[config.mk]
export PLATFORM = asap7
export DESIGN_NAME = shot_resolver
export DESIGN_NICKNAME = d
export VERILOG_FILES = /design/src/rtl/shot_resolver_pkg.sv /design/src/rtl/shot_resolver_hitbox_overlap.sv /design/src/rtl/shot_resolver.sv
export SDC_FILE = /design/constraint.sdc
export NUM_CORES = 1
export LEC_CHECK = 0
export BUFFER_PORTS_ARGS = -buffer_cell BUFx2_ASAP7_75t_R
export CELL_PAD_IN_SITES_DETAIL_PLACEMENT = 1
export CELL_PAD_IN_SITES_GLOBAL_PLACEMENT = 1
export CORE_ASPECT_RATIO = 1.1
export CORE_MARGIN = 1
export CORE_UTILIZATION = 50
export CORNER = WC
export DETAILED_ROUTE_END_ITERATION = 8
export PLACE_DENSITY = 0.88
export SETUP_SLACK_MARGIN = 5.0
export SLEW_MARGIN = 10
export SYNTH_ARGS = -nofsm -noshare
export SYNTH_HDL_FRONTEND = slang
export SYNTH_SLANG_ARGS = --single-unit
[constraint.sdc]
# times in ps, capacitances in fF
create_clock -name clk -period 1700 [get_ports clk]
set_input_delay 255 -clock clk [delete_from_list [all_inputs] [get_ports clk]]
set_output_delay 255 -clock clk [all_outputs]
set_load 0.5 [all_outputs]
[src/rtl/shot_resolver_pkg.sv]
// Shared types and helpers for the shot resolver: FSM state encoding, shot
// counter width and the widened single-axis overlap test.
package shot_resolver_pkg;

    typedef enum logic [1:0] {
        IDLE    = 2'd0,
        ARMED   = 2'd1,
        RESOLVE = 2'd2,
        DONE    = 2'd3
    } state_t;

    localparam int SHOT_CNT_W = 3;

    // Operands are masked to the axis width, then summed at 17 bits so a
    // hitbox straddling the right/bottom screen edge never wraps to zero.
    function automatic logic axis_overlap(
        input logic [15:0] pos,
        input logic [15:0] size,
        input logic [15:0] tgt,
        input logic [15:0] tgt_size,
        input int          width
    );
        logic [16:0] mask;
        logic [16:0] p;
        logic [16:0] t;
        mask = (17'd1 << width) - 17'd1;
        p    = {1'b0, pos} & mask;
        t    = {1'b0, tgt} & mask;
        return (p <= (t + {1'b0, tgt_size} - 17'd1)) &&
               ((p + {1'b0, size} - 17'd1) >= t);
    endfunction

endpackage

[src/rtl/shot_resolver_hitbox_overlap.sv]
// Combinational 2-D overlap test between the square cursor and one bird
// hitbox, both given by their top-left corner.
module hitbox_overlap
    import shot_resolver_pkg::*;
#(
    parameter int X_W       = 8,
    parameter int Y_W       = 7,
    parameter int BIRD_W    = 14,
    parameter int BIRD_H    = 9,
    parameter int CURSOR_SZ = 3
) (
    input  logic [X_W-1:0] cursor_x,
    input  logic [Y_W-1:0] cursor_y,
    input  logic [X_W-1:0] bird_x,
    input  logic [Y_W-1:0] bird_y,
    output logic           hit
);

    logic x_ov;
    logic y_ov;

    assign x_ov = axis_overlap(16'(cursor_x), 16'(CURSOR_SZ), 16'(bird_x), 16'(BIRD_W), X_W);
    assign y_ov = axis_overlap(16'(cursor_y), 16'(CURSOR_SZ), 16'(bird_y), 16'(BIRD_H), Y_W);
    assign hit  = x_ov & y_ov;

endmodule

[src/rtl/shot_resolver.sv]
// Resolves trigger pulses against NUM_BIRDS hitboxes per round; tracks shots,
// sticky hits, escape and round completion. Define MULTI_HIT_EN to let one
// shot strike every overlapping bird instead of only the lowest index.
module shot_resolver
    import shot_resolver_pkg::*;
#(
    parameter int NUM_BIRDS       = 2,
    parameter int SHOTS_PER_ROUND = 3,
    parameter int X_W             = 8,
    parameter int Y_W             = 7,
    parameter int BIRD_W          = 14,
    parameter int BIRD_H          = 9,
    parameter int CURSOR_SZ       = 3
) (
    input  logic                    clk,
    input  logic                    reset_n,
    input  logic                    round_start,
    input  logic                    trigger,
    input  logic [X_W-1:0]          cursor_x,
    input  logic [Y_W-1:0]          cursor_y,
    input  logic [NUM_BIRDS*X_W-1:0] bird_x,
    input  logic [NUM_BIRDS*Y_W-1:0] bird_y,
    input  logic [NUM_BIRDS-1:0]    bird_active,
    output logic [SHOT_CNT_W-1:0]   shots_left,
    output logic [NUM_BIRDS-1:0]    hit_mask,
    output logic                    hit_valid,
    output logic                    hit_any,
    output logic [2:0]              hit_idx,
    output logic                    escape,
    output logic                    round_done
);

    state_t                   state_r;
    state_t                   state_next_s;
    logic [SHOT_CNT_W-1:0]    shots_r;
    logic [NUM_BIRDS-1:0]     mask_r;
    logic                     hit_valid_r;
    logic                     hit_any_r;
    logic [2:0]               hit_idx_r;
    logic                     escape_r;
    logic                     done_r;

    logic [X_W-1:0]           snap_cx_r;
    logic [Y_W-1:0]           snap_cy_r;
    logic [NUM_BIRDS*X_W-1:0] snap_bx_r;
    logic [NUM_BIRDS*Y_W-1:0] snap_by_r;
    logic [NUM_BIRDS-1:0]     snap_act_r;

    logic [NUM_BIRDS-1:0]     overlap_s;
    logic [NUM_BIRDS-1:0]     cand_s;
    logic [NUM_BIRDS-1:0]     strike_s;
    logic [NUM_BIRDS-1:0]     new_mask_s;
    logic [SHOT_CNT_W-1:0]    new_shots_s;
    logic [2:0]               idx_s;
    logic                     found_s;
    logic                     all_hit_s;
    logic                     fire_s;

    genvar g;
    generate
        for (g = 0; g < NUM_BIRDS; g++) begin : g_hitbox
            hitbox_overlap #(
                .X_W      (X_W),
                .Y_W      (Y_W),
                .BIRD_W   (BIRD_W),
                .BIRD_H   (BIRD_H),
                .CURSOR_SZ(CURSOR_SZ)
            ) u_hitbox (
                .cursor_x(snap_cx_r),
                .cursor_y(snap_cy_r),
                .bird_x  (snap_bx_r[g*X_W +: X_W]),
                .bird_y  (snap_by_r[g*Y_W +: Y_W]),
                .hit     (overlap_s[g])
            );
        end
    endgenerate

    assign cand_s = overlap_s & snap_act_r & ~mask_r;
    assign fire_s = (state_r == ARMED) && trigger && !round_start &&
                    (shots_r != {SHOT_CNT_W{1'b0}});

    // Lowest-index priority encoder over the candidate set.
    always_comb begin
        idx_s    = 3'd0;
        found_s  = 1'b0;
        strike_s = {NUM_BIRDS{1'b0}};
        for (int i = 0; i < NUM_BIRDS; i++) begin
            if (cand_s[i] && !found_s) begin
                found_s = 1'b1;
                idx_s   = 3'(i);
`ifndef MULTI_HIT_EN
                strike_s[i] = 1'b1;
`endif
            end else begin
                found_s = found_s;
            end
        end
`ifdef MULTI_HIT_EN
        strike_s = cand_s;
`endif
    end

    assign new_mask_s  = mask_r | strike_s;
    assign new_shots_s = shots_r - {{(SHOT_CNT_W-1){1'b0}}, 1'b1};
    assign all_hit_s   = &new_mask_s;

    // Next-state logic; round_start overrides every state.
    always_comb begin
        state_next_s = state_r;
        case (state_r)
            IDLE:    state_next_s = IDLE;
            ARMED:   state_next_s = fire_s ? RESOLVE : ARMED;
            RESOLVE: begin
                if (all_hit_s || (new_shots_s == {SHOT_CNT_W{1'b0}})) begin
                    state_next_s = DONE;
                end else begin
                    state_next_s = ARMED;
                end
            end
            DONE:    state_next_s = DONE;
            default: state_next_s = IDLE;
        endcase
        if (round_start) begin
            state_next_s = ARMED;
        end else begin
            state_next_s = state_next_s;
        end
    end

    // State register.
    always_ff @(posedge clk or negedge reset_n) begin
        if (!reset_n) begin
            state_r <= IDLE;
        end else begin
            state_r <= state_next_s;
        end
    end

    // Snapshot of cursor and birds taken when a shot is accepted.
    always_ff @(posedge clk or negedge reset_n) begin
        if (!reset_n) begin
            snap_cx_r  <= '0;
            snap_cy_r  <= '0;
            snap_bx_r  <= '0;
            snap_by_r  <= '0;
            snap_act_r <= '0;
        end else if (fire_s) begin
            snap_cx_r  <= cursor_x;
            snap_cy_r  <= cursor_y;
            snap_bx_r  <= bird_x;
            snap_by_r  <= bird_y;
            snap_act_r <= bird_active;
        end
    end

    // Round bookkeeping and the registered shot-result pulse.
    always_ff @(posedge clk or negedge reset_n) begin
        if (!reset_n) begin
            shots_r     <= '0;
            mask_r      <= '0;
            hit_valid_r <= 1'b0;
            hit_any_r   <= 1'b0;
            hit_idx_r   <= 3'd0;
            escape_r    <= 1'b0;
            done_r      <= 1'b0;
        end else begin
            hit_valid_r <= 1'b0;
            hit_any_r   <= 1'b0;
            hit_idx_r   <= 3'd0;
            if (round_start) begin
                shots_r  <= SHOT_CNT_W'(SHOTS_PER_ROUND);
                mask_r   <= '0;
                escape_r <= 1'b0;
                done_r   <= 1'b0;
            end else if (state_r == RESOLVE) begin
                shots_r     <= new_shots_s;
                mask_r      <= new_mask_s;
                hit_valid_r <= 1'b1;
                hit_any_r   <= found_s;
                hit_idx_r   <= found_s ? idx_s : 3'd0;
                if (all_hit_s) begin
                    done_r <= 1'b1;
                end else if (new_shots_s == {SHOT_CNT_W{1'b0}}) begin
                    done_r   <= 1'b1;
                    escape_r <= 1'b1;
                end
            end
        end
    end

    assign shots_left = shots_r;
    assign hit_mask   = mask_r;
    assign hit_valid  = hit_valid_r;
    assign hit_any    = hit_any_r;
    assign hit_idx    = hit_idx_r;
    assign escape     = escape_r;
    assign round_done = done_r;

endmodule

==> Word-level counts from Yosys, hierarchy flattened <==
Index checks and enable logic that the tools add are counted.
{ "word_totals": {"reg_bits": 61, "output_inout_bits": 12} }
{ "op_classes": {"addsub": 13, "order_cmp": 8, "eq_ne": 4, "muxes": 26, "bitwise": 6, "n_reduce_logical": 20} }
{ "ops": {"columns": ["op", "count"], "rows": [
  ["$sub 17x1->17 const B", 6],
  ["$ge 17x7->1", 2],
  ["$ge 17x8->1", 2],
  ["$le 7x17->1", 2],
  ["$le 8x17->1", 2],
  ["$add 8x4->9 const B", 2],
  ["$mux 1", 18],
  ["$add 7x4->8 const B", 2],
  ["$mux 2", 5],
  ["$add 8x2->9 const B", 1],
  ["$add 7x2->8 const B", 1],
  ["$logic_and 1x1->1", 8],
  ["$pmux 2 s4", 1],
  ["$mux 3", 2],
  ["$reduce_bool 3->1", 2],
  ["$and 2x2->2", 2],
  ["$eq 2x2->1 const B", 2],
  ["$reduce_and 2->1", 2],
  ["$reduce_bool 2->1", 2],
  ["$logic_not 3->1", 1],
  ["$reduce_and 3->1", 1],
  ["$sub 3x1->3 const B", 1],
  ["$and 1x1->1", 2],
  ["$eq 2x1->1 const B", 1],
  ["other kinds (6)", 7]
]} }

==> Depth between registers and ports, before layout <==
Gate-level depths: netlist of run 1.
{ "logic_depth": {"depth_word": 17, "depth_mapped": 12, "ltp_nobuf": 10} }

==> Cells and area by module <==
A second synthesis of run 1 with hierarchy kept.
{ "unflattened": {"hier_cells": 569, "hier_area_um2": 73.644} }
{ "by_module_without_submodules": {"columns": ["mod", "n_inst", "cells_each", "area_each_um2"], "rows": [
  ["shot_resolver", 1, 265, 39.905],
  ["hitbox_overlap", 2, 152, 16.869]
]} }

==> Worst setup path before layout of run 1 <==
Ideal clock, no wire load.
{ "synth_path": {"path_type": "flip-flop to flip-flop", "startpoint": "register snap_cx_r[4]", "endpoint": "register done_r (netlist: round_done)", "arrival_ps": 609.1, "t_required_ps": 1667.0, "slack_ps": 1057.9, "path_stages_with_launch": 12, "period_less_slack_ps": 642.1, "cell_sequence": "DFFASRHQNx1 -> OR4x1 -> OR3x1 -> AND3x1 -> OR4x1 -> AO221x1 -> OR4x1 -> INVx1 -> OA211x2 -> AO21x1 -> AO32x1 -> BUFx3"} }
{ "synth_via": {"elab_chain_len": 16, "elab_cells_between_ends": 23, "cone_classes": "add/sub (2); order compare (4); mux (5); bitwise (5); reduce/logical (7)"} }
{ "synth_lines": {"columns": ["element", "line", "text"], "rows": [
  ["from (decl)", "shot_resolver.sv:43", "logic [X_W-1:0] snap_cx_r;"],
  ["from (signal assigned)", "shot_resolver.sv:148", "snap_cx_r <= cursor_x;"],
  ["$add 8x2->9", "shot_resolver_pkg.sv:30", "((p + {1'b0, size} - 17'd1) >= t);"],
  ["$sub 17x1->17", "shot_resolver_pkg.sv:30", null],
  ["$ge 17x8->1", "shot_resolver_pkg.sv:30", null],
  ["$logic_and 1x1->1", "shot_resolver_pkg.sv:29", "return (p <= (t + {1'b0, tgt_size} - 17'd1)) &&"],
  ["$and 1x1->1", "shot_resolver_hitbox_overlap.sv:24", "assign hit = x_ov & y_ov;"],
  ["$and 2x2->2 * (2 in a row)", "shot_resolver.sv:78", "assign cand_s = overlap_s & snap_act_r & ~mask_r;"],
  ["$mux 1", "shot_resolver.sv:88", "if (cand_s[i] && !found_s) begin"],
  ["$logic_not 1->1", "shot_resolver.sv:88", null],
  ["$logic_and 1x1->1", "shot_resolver.sv:88", null],
  ["$mux 1", "shot_resolver.sv:88", null],
  ["$or 2x2->2 *", "shot_resolver.sv:103", "assign new_mask_s = mask_r | strike_s;"],
  ["$reduce_and 2->1 *", "shot_resolver.sv:105", "assign all_hit_s = &new_mask_s;"],
  ["$mux 1", "shot_resolver.sv:181", "if (all_hit_s) begin"],
  ["$mux 1", "shot_resolver.sv:175", "end else if (state_r == RESOLVE) begin"],
  ["$mux 1", "shot_resolver.sv:170", "if (round_start) begin"],
  ["to (signal assigned)", "shot_resolver.sv:174", "done_r <= 1'b0;"],
  ["to (signal assigned)", "shot_resolver.sv:182", "done_r <= 1'b1;"],
  ["to (signal assigned)", "shot_resolver.sv:184", "done_r <= 1'b1;"],
  ["to (decl)", "shot_resolver.sv:41", "logic done_r;"]
]} }
Mark *: on every way between the ends. The rest lies on a longest branch, timed or not. The select of a mux whose other input is x is not followed.
A chain may end at the register's enable or synchronous reset.

==> Worst setup path in the final report of run 1 <==
{ "layout_path": {"startpoint": "register snap_cx_r[3]", "endpoint": "register done_r (netlist: round_done)"} }
The elaborated chain is that of the path after synthesis.

==> out/results.tsv, run 1 <==
stage	metric	value	unit
status	outcome	complete, no violations	
power	switchingPower	55.4	uW
die	row_count	43	
placement	finalWeightedCongestion	0.558	
power	peakVddDrop	0.000957	V
layout	layout-area-overhead-vs-synth	14.9	%
grt	grt_pass1_wl	2110	um
yosys	ys_ff_latch	59	
placement	io_buffer_count	60	
route	dr_total_vias	4737	
critical_path	cp_max_fo	15	
route	drc	0	
timing	fin_crit_sh	0.416	
timing	finalMaxSlewViolations	0	
clock_tree	cts_tree	done	
critical_path	max_stage_delay	167	ps
grt	grt_usage	0.0907	
power	p_int	92.1	uW
yosys	synth_area	62.4	um^2
clock_tree	post_cts_resized	0	
layout	antenna_cells	0	
clock_tree	path_clk_slew	33	ps
timing	relSlewSlack	0.227	
critical_path	required	1760	ps
timing	hold_viol_final	0	
critical_path	worst-path-buf-inv	1	
yosys	synth-seq-area-share	0.358	
layout	drive_above_1_share	0.368	
route	firstDrtPassIters	4	
timing	tns	0	ps
timing	fmax	1410	MHz
timing	timing.final.ws_setup	992	ps
timing	hold_slack	115	ps
timing	setup_viol	0	
timing	worst_pin_slew	247	ps
power	seqPwrFrac	0.327	
critical_path	critPathKind	flip-flop to flip-flop	
route	wl_per_cell	1.89	um
grt	grt_max_degree	42	
critical_path	worst_setup_path_end_kind	flip-flop	
placement	post-dp-hpwl	985	um
critical_path	startpoint_type	flip-flop	
critical_path	crit_chain	OR4x1 > OR3x1 > AND3x1 > OR4x1 > AO221x1 > OR4x1 > INVx1 > OA211x2 > AO21x1 > AO32x1	
route	via_per_inst	7.01	
route	wl	1280	um
power	switching_share	0.374	
clock_tree	htreeDepth	3	
die	die-area	174	um^2
clock_tree	cts_setup_buffers	0	
yosys	synth_flop_cell	DFFASRHQNx1	
grt	overflow	0	
yosys	synthDistinctLibCells	44	
grt	grt_pass1_vias	4649	
route	antenna_left	0	
yosys	synthArstFlopShare	1.00	
power	p_leak	678	nW
timing	period_needed	708	ps
power	pwr-share-clk	0.179	
timing	clock-skew-final	6.31	ps
critical_path	cpMostUsedCell	OR4x1	
placement	post-place-ws	932	ps
clock_tree	clock-root-buffer	BUFx4	
clock_tree	clock_latency	90	ps
critical_path	cp_slowest_cell	DFFASRHQNx1	
clock_tree	cts_buffers	9	
yosys	syn_inst	481	
die	start_util	0.508	
route	drt_iter0_markers	125	
yosys	yosys_warnings	1	
clock_tree	cts_buffer_depth	2	
layout	nNetsFinal	636	
clock_tree	clock_sinks	59	
critical_path	arrival	768	ps
yosys	avgSynthCellArea	0.130	um^2
timing	rsz0062_at_grt	false	
die	core-area	123	um^2
die	dieHeight	13.7	um
run	drv_cap	0	
power	p_comb_frac	0.494	
die	die_w	12.7	um
hold_path	min_path_type	flip-flop to flip-flop	
clock_tree	cts_hold_buffers	0	
power	p_per_area	2070	nW/um^2
die	boundaryPins	63	
critical_path	path_delay_family	simple AND/OR/NAND/NOR gates	
-- flip-flops by register name (all words and copies together), names as in the netlist, 2 cells and up --
signal,count
snap_cy_r,7
snap_by_r,14
snap_act_r,2
shots_left,3
snap_bx_r,16
state_r,2
snap_cx_r,8
hit_mask,2
-- per-stage QoR --
step | cell area, um^2 | cells | utilization | power [mW]
finish | 71.7 | 676 | 0.584 | 0.148
global route | 71.7 | 676 | 0.584 | 0.154
CTS | 71.7 | 676 | 0.584 | 0.148
detailed placement | 69.9 | 660 | 0.569 | 0.122
global placement | 69.9 | 660 | 0.569 | 0.120
floorplan | 65.0 | 540 | - | 0.114
-- cell usage in the layout, fill, tap and decap left out, types with 2 or more instances in the layout --
cell and instances:
OAI21x1 8, NAND2x1 20, XNOR2x2 12, NOR2x1 21, OR2x2 12, AO32x1 7
BUFx10 3, OR3x1 22, OA33x2 2, AO22x1 4, INVx4 2, TIEHIx1 59
OR4x1 8, TIELOx1 2, OAI22x1 2, DFFASRHQNx1 59, AO211x2 2, AND2x2 47
AO221x1 8, AND4x1 6, MAJx2 16, BUFx4 9, XOR2x2 5, OR5x1 2
OA21x2 19, AOI21x1 5, OA22x2 4, AND3x1 12, AND5x1 2, BUFx2 62
AO21x1 67, OA211x2 14, INVx1 53
-- worst reg2reg max path: stages, from the launching register on --
cell and delay [ps]:
DFFASRHQNx1 167, OR4x1 94, OR3x1 77, AND3x1 40, OR4x1 56, AO221x1 47, OR4x1 59, INVx1 14
OA211x2 50, AO21x1 37, AO32x1 38
-- path summary, 6_finish.rpt --
check | cells after the start | slack [ps] | end | from
min in group asynchronous | 1 | 170 | shots_left[2] | reset_n
hold / removal | 2 | 115 | snap_by_r[7] | snap_by_r[7]
setup / recovery | 10 | 992 | round_done | snap_cx_r[3]
max in group asynchronous | 2 | 1350 | snap_bx_r[3] | reset_n
hold reg to reg | 2 | 115 | snap_by_r[7] | snap_by_r[7]
setup reg to reg | 10 | 992 | round_done | snap_cx_r[3]
-- power by group through the flow --
stage	Sequential, mW	Clock [mW]	Combinational, mW
6_report	0.0485	0.0265	0.0732
5_1_grt	0.0493	0.0279	0.0767
4_1_cts	0.0483	0.0268	0.0732
3_5_place_dp	0.0489	0	0.0729
3_3_place_gp	0.0486	0	0.0714
2_1_floorplan	0.0426	0	0.0712
-- cell usage after synthesis (all sizes together), types with 8 or more instances --
cell type | instances | share of area
OR4 | 8 | 0.013
AO221 | 8 | 0.019
MAJ | 16 | 0.034
INV | 53 | 0.037
NOR2 | 21 | 0.029
AND3 | 13 | 0.018
XNOR2 | 13 | 0.034
OA21 | 19 | 0.031
OAI21 | 8 | 0.015
OR2 | 12 | 0.017
DFFASRHQN | 59 | 0.36
NAND2 | 20 | 0.028
OR3 | 22 | 0.031
AND2 | 47 | 0.066
OA211 | 14 | 0.026
AO21 | 68 | 0.095
BUF | 29 | 0.036
-- metal layers --
metal | part of all wire | GRT usage | up-vias | wire (um)
M1 | - | - | 1822 | -
M2 | 0.37 | 0.200 | 2625 | 473
M3 | 0.51 | 0.189 | 247 | 649
M4 | 0.087 | 0.0238 | 43 | 111
M5 | 0.032 | 0.0282 | 0 | 41
M6 | 0 | 0 | 0 | 0
M7 | 0 | 0 | - | 0
-- final cells by class --
class / count / area, um^2
repair buffers: 63 / 4.61
flip-flops and latches: 59 / 22.4
inverters: 53 / 2.32
well taps: 86 / 2.51
multi-input cells: 338 / 35.4
tie cells: 61 / 2.67
fillers: 919 / 51.1
clock buffers: 12 / 1.53
clock inverters: 4 / 0.350
-- cells by family (layout without fill, tap and decap cells) --
kind of cell | count (synthesis) | count (layout) | synth area share
AOI/OAI and AO/OA | 149 | 149 | 0.262
other | 2 | 61 | 0.00140
DFF | 59 | 59 | 0.358
xor gates and xnor gates | 18 | 18 | 0.0465
buffers and inverters | 82 | 132 | 0.0735
adders and majority gates | 16 | 16 | 0.0336
and+or+nand+nor | 155 | 155 | 0.225
(Power assumes the default switching activity.)
==> inputs of run 2 (changes only) <==
- CORE_UTILIZATION: 50 -> 42
- PLACE_DENSITY: 0.88 -> 0.79
- clock period: 1700 -> 590 ps (I/O delays scaled with it)
==> run 2 against run 1 <==
  * The run now ends with setup timing unresolved
  * Non-clock buffer count is 59 higher
  * Cell count is 9.9% higher
  * Core utilization is 6.0 points lower
  * Critical endpoint is now state_r[1]
  * Sequential power grew to 2.5 times the previous value
  * Clock power grew to 3.0 times the previous value
  * Combinational power grew to 3.5 times the previous value
  * Sequential share of layout area is 2.0 points lower
  * Register-to-register slack worse by 1000 ps
==> out/results.tsv, run 2 (synthesis gave the netlist of run 1 again) <==
stage	metric	value	unit	change
status	outcome	complete, but fails checks		was complete, no violations
status	violations	setup timing		
timing	fmax	1630	MHz	was 1410 MHz
die	die_w	13.6	um	was 12.7 um
timing	hold_slack	22.9	ps	was 115 ps
route	wl_m2	539	um	was 473 um
die	core-area	147	um^2	was 123 um^2
grt	grt_pass1_wl	2310	um	was 2110 um
die	boundaryPins	63		unchanged
timing	fin_crit_sh	1.04		was 0.416
layout	reg_top3	snap_bx_r (16), snap_by_r (14), snap_cx_r (8)		unchanged
layout	largest_reg_flops	16		unchanged
critical_path	max_stage_delay	116	ps	was 167 ps
die	start_util	0.426		was 0.508
route	antenna_left	0		unchanged
route	drc	0		unchanged
critical_path	required	651	ps	was 1760 ps
critical_path	cp_slowest_cell	DFFASRHQNx1		unchanged
grt	overflow	0		unchanged
critical_path	r2r_slack	-23	ps	was 992 ps
critical_path	r2r_start	snap_cx_r[1]		was snap_cx_r[3]
timing	worst_pin_slew	224	ps	was 247 ps
route	wl	1410	um	was 1280 um
clock_tree	cts_buffers	9		unchanged
timing	setup_viol	5		was 0
placement	finalWeightedCongestion	0.545		was 0.558
layout	layout_commonest_cell	BUFx2		was AO21x1
critical_path	worst-path-buf-inv	1		unchanged
critical_path	reg2reg_depth	10		unchanged
layout	drive_above_1_share	0.430		was 0.368
layout	utilization	0.524		was 0.584
die	row_count	47		was 43
grt	grt_max_degree	58		was 42
grt	grt_pass1_vias	4843		was 4649
layout	top_register	snap_bx_r		unchanged
clock_tree	cts_buffer_depth	2		unchanged
route	dr_total_vias	4910		was 4737
critical_path	cp.depth	10		unchanged
timing	tns	-95.9	ps	was 0 ps
critical_path	path_delay_family	simple AND/OR/NAND/NOR gates		unchanged
clock_tree	clock-root-buffer	BUFx4		unchanged
clock_tree	clock_latency	91	ps	was 90 ps
layout	nNetsFinal	695		was 636
timing	finalMaxSlewViolations	0		unchanged
route	dr_wl_m4	102	um	was 111 um
timing	timing.final.ws_setup	-23.5	ps	was 992 ps
power	peakVddDrop	0.00136	V	was 0.000957 V
clock_tree	path_clk_slew	32	ps	was 33 ps
die	dieHeight	14.8	um	was 13.7 um
power	p_leak	764	nW	was 678 nW
timing	clock-skew-final	6.00	ps	was 6.31 ps
critical_path	crit_chain	OR4x1 > OR3x1 > AND3x1 > OR4x1 > AO221x1 > OR4x1 > INVx1 > OA211x2 > AO21x1 > AO32x1		unchanged
hold_path	min_to	snap_bx_r[0]		was snap_by_r[7]
timing	rsz0062_at_grt	true		was false
route	drt_iter0_markers	99		was 125
hold_path	worstHoldStart	bird_x[0]		was snap_by_r[7]
layout	layout-area-overhead-vs-synth	23.0	%	was 14.9%
critical_path	arrival	675	ps	was 768 ps
route	via_per_inst	6.61		was 7.01
critical_path	cpMostUsedCell	OR4x1		unchanged
grt	grt_usage	0.0902		was 0.0907
critical_path	worst_setup_path_end_kind	flip-flop		unchanged
hold_path	min_path_type	input pin to flip-flop		was flip-flop to flip-flop
route	wl_per_cell	1.90	um	was 1.89 um
placement	post-dp-hpwl	1080	um	was 985 um
layout	final_cell_mix	BUFx2 (106), AO21x1 (67), DFFASRHQNx1 (59), TIEHIx1 (59), INVx1 (51)		was AO21x1 (67), BUFx2 (62), DFFASRHQNx1 (59), TIEHIx1 (59), INVx1 (53)
clock_tree	clock_sinks	59		unchanged
layout	fill_cells	1089		was 919
critical_path	r2r-end	state_r[1]		was round_done
layout	antenna_cells	0		unchanged
timing	relSlewSlack	0.300		was 0.227
run	drv_cap	0		unchanged
critical_path	cp_max_fo	6		was 15
critical_path	startpoint_type	flip-flop		unchanged
hold_path	holdPathStages	2		unchanged
clock_tree	cts_tree	done		unchanged
timing	period_needed	613	ps	was 708 ps
route	wl_m3	719	um	was 649 um
die	die-area	202	um^2	was 174 um^2
route	firstDrtPassIters	4		unchanged
critical_path	critPathKind	flip-flop to flip-flop		unchanged
clock_tree	htreeDepth	3		unchanged
timing	hold_viol_final	0		unchanged
power	p_per_area	5910	nW/um^2	was 2070 nW/um^2
placement	io_buffer_count	60		unchanged
[run 2: cell count changes in the layout (fill, tap and decap cells not counted), sizes merged]
cell,delta
BUF,+61
INV,-2
[run 2: how the worst max path moves through the flow]
stage                            start           to  slack (ps)
final                     snap_cx_r[1]   state_r[1]         -23
after global placement    snap_cx_r[1]  hit_mask[1]         -25
after global routing      snap_cx_r[1]   round_done         -42
after detailed placement  snap_cx_r[1]   round_done         -40
after CTS                 snap_cx_r[1]  hit_mask[1]         -22
after floorplan           snap_cx_r[4]   round_done         -44
[run 2: repair_timing]
| item | CTS | global route |
|---|---|---|
| setup endpoints to repair | 6 | 7 |
| resized for setup | 9 | 2 |
| pin swaps | 17 | 9 |
| hold buffers | 0 | 0 |
| setup buffers | 6 | 0 |
| hold endpoints to repair | 0 | 0 |
[run 2: power by group]
part | internal (mW) | switching [mW]
Clock | 0.0439 | 0.0350
Sequential | 0.102 | 0.0198
Combinational | 0.141 | 0.111
[run 2: stage by stage]
step / power (mW) / setup WS, ps / std cells / cell area, um^2
floorplan: 0.327 / -44.0 / 540 / 65.0
global placement: 0.368 / -24.5 / 721 / 74.2
detailed placement: 0.372 / -40.3 / 721 / 74.2
CTS: 0.455 / -21.8 / 743 / 76.8
global route: 0.473 / -41.9 / 743 / 76.8
finish: 0.454 / -23.5 / 743 / 76.8
[run 2: layout make-up]
| class | count | area [um^2] | share of cell area |
|---|---|---|---|
| multi-input combinational | 338 | 35.5 | 0.463 |
| sequential | 59 | 22.4 | 0.291 |
| timing repair buffer | 122 | 9.23 | 0.120 |
| tap | 94 | 2.74 | 0.0357 |
| tie | 61 | 2.67 | 0.0347 |
| inverter | 53 | 2.35 | 0.0306 |
| clock buffer | 14 | 1.75 | 0.0228 |
| clock inverter | 2 | 0.175 | 0.00228 |
[run 2: worst reg2reg max path: stages, from the launching register on]
cell and delay (ps):
DFFASRHQNx1 116, OR4x1 73, OR3x1 68, AND3x1 37
OR4x1 51, AO221x1 47, OR4x1 56, INVx1 15
OA211x2 47, AO21x1 36, AO32x1 37
[run 2: routing by layer]
layer | vias to the layer above | GRT usage | share of wire
M4 | 46 | 0.0254 | 0.072
M3 | 207 | 0.188 | 0.51
M6 | 0 | 0 | 0
M5 | 0 | 0.0298 | 0.036
M2 | 2718 | 0.195 | 0.38
M1 | 1939 | - | -
M7 | - | 0 | 0
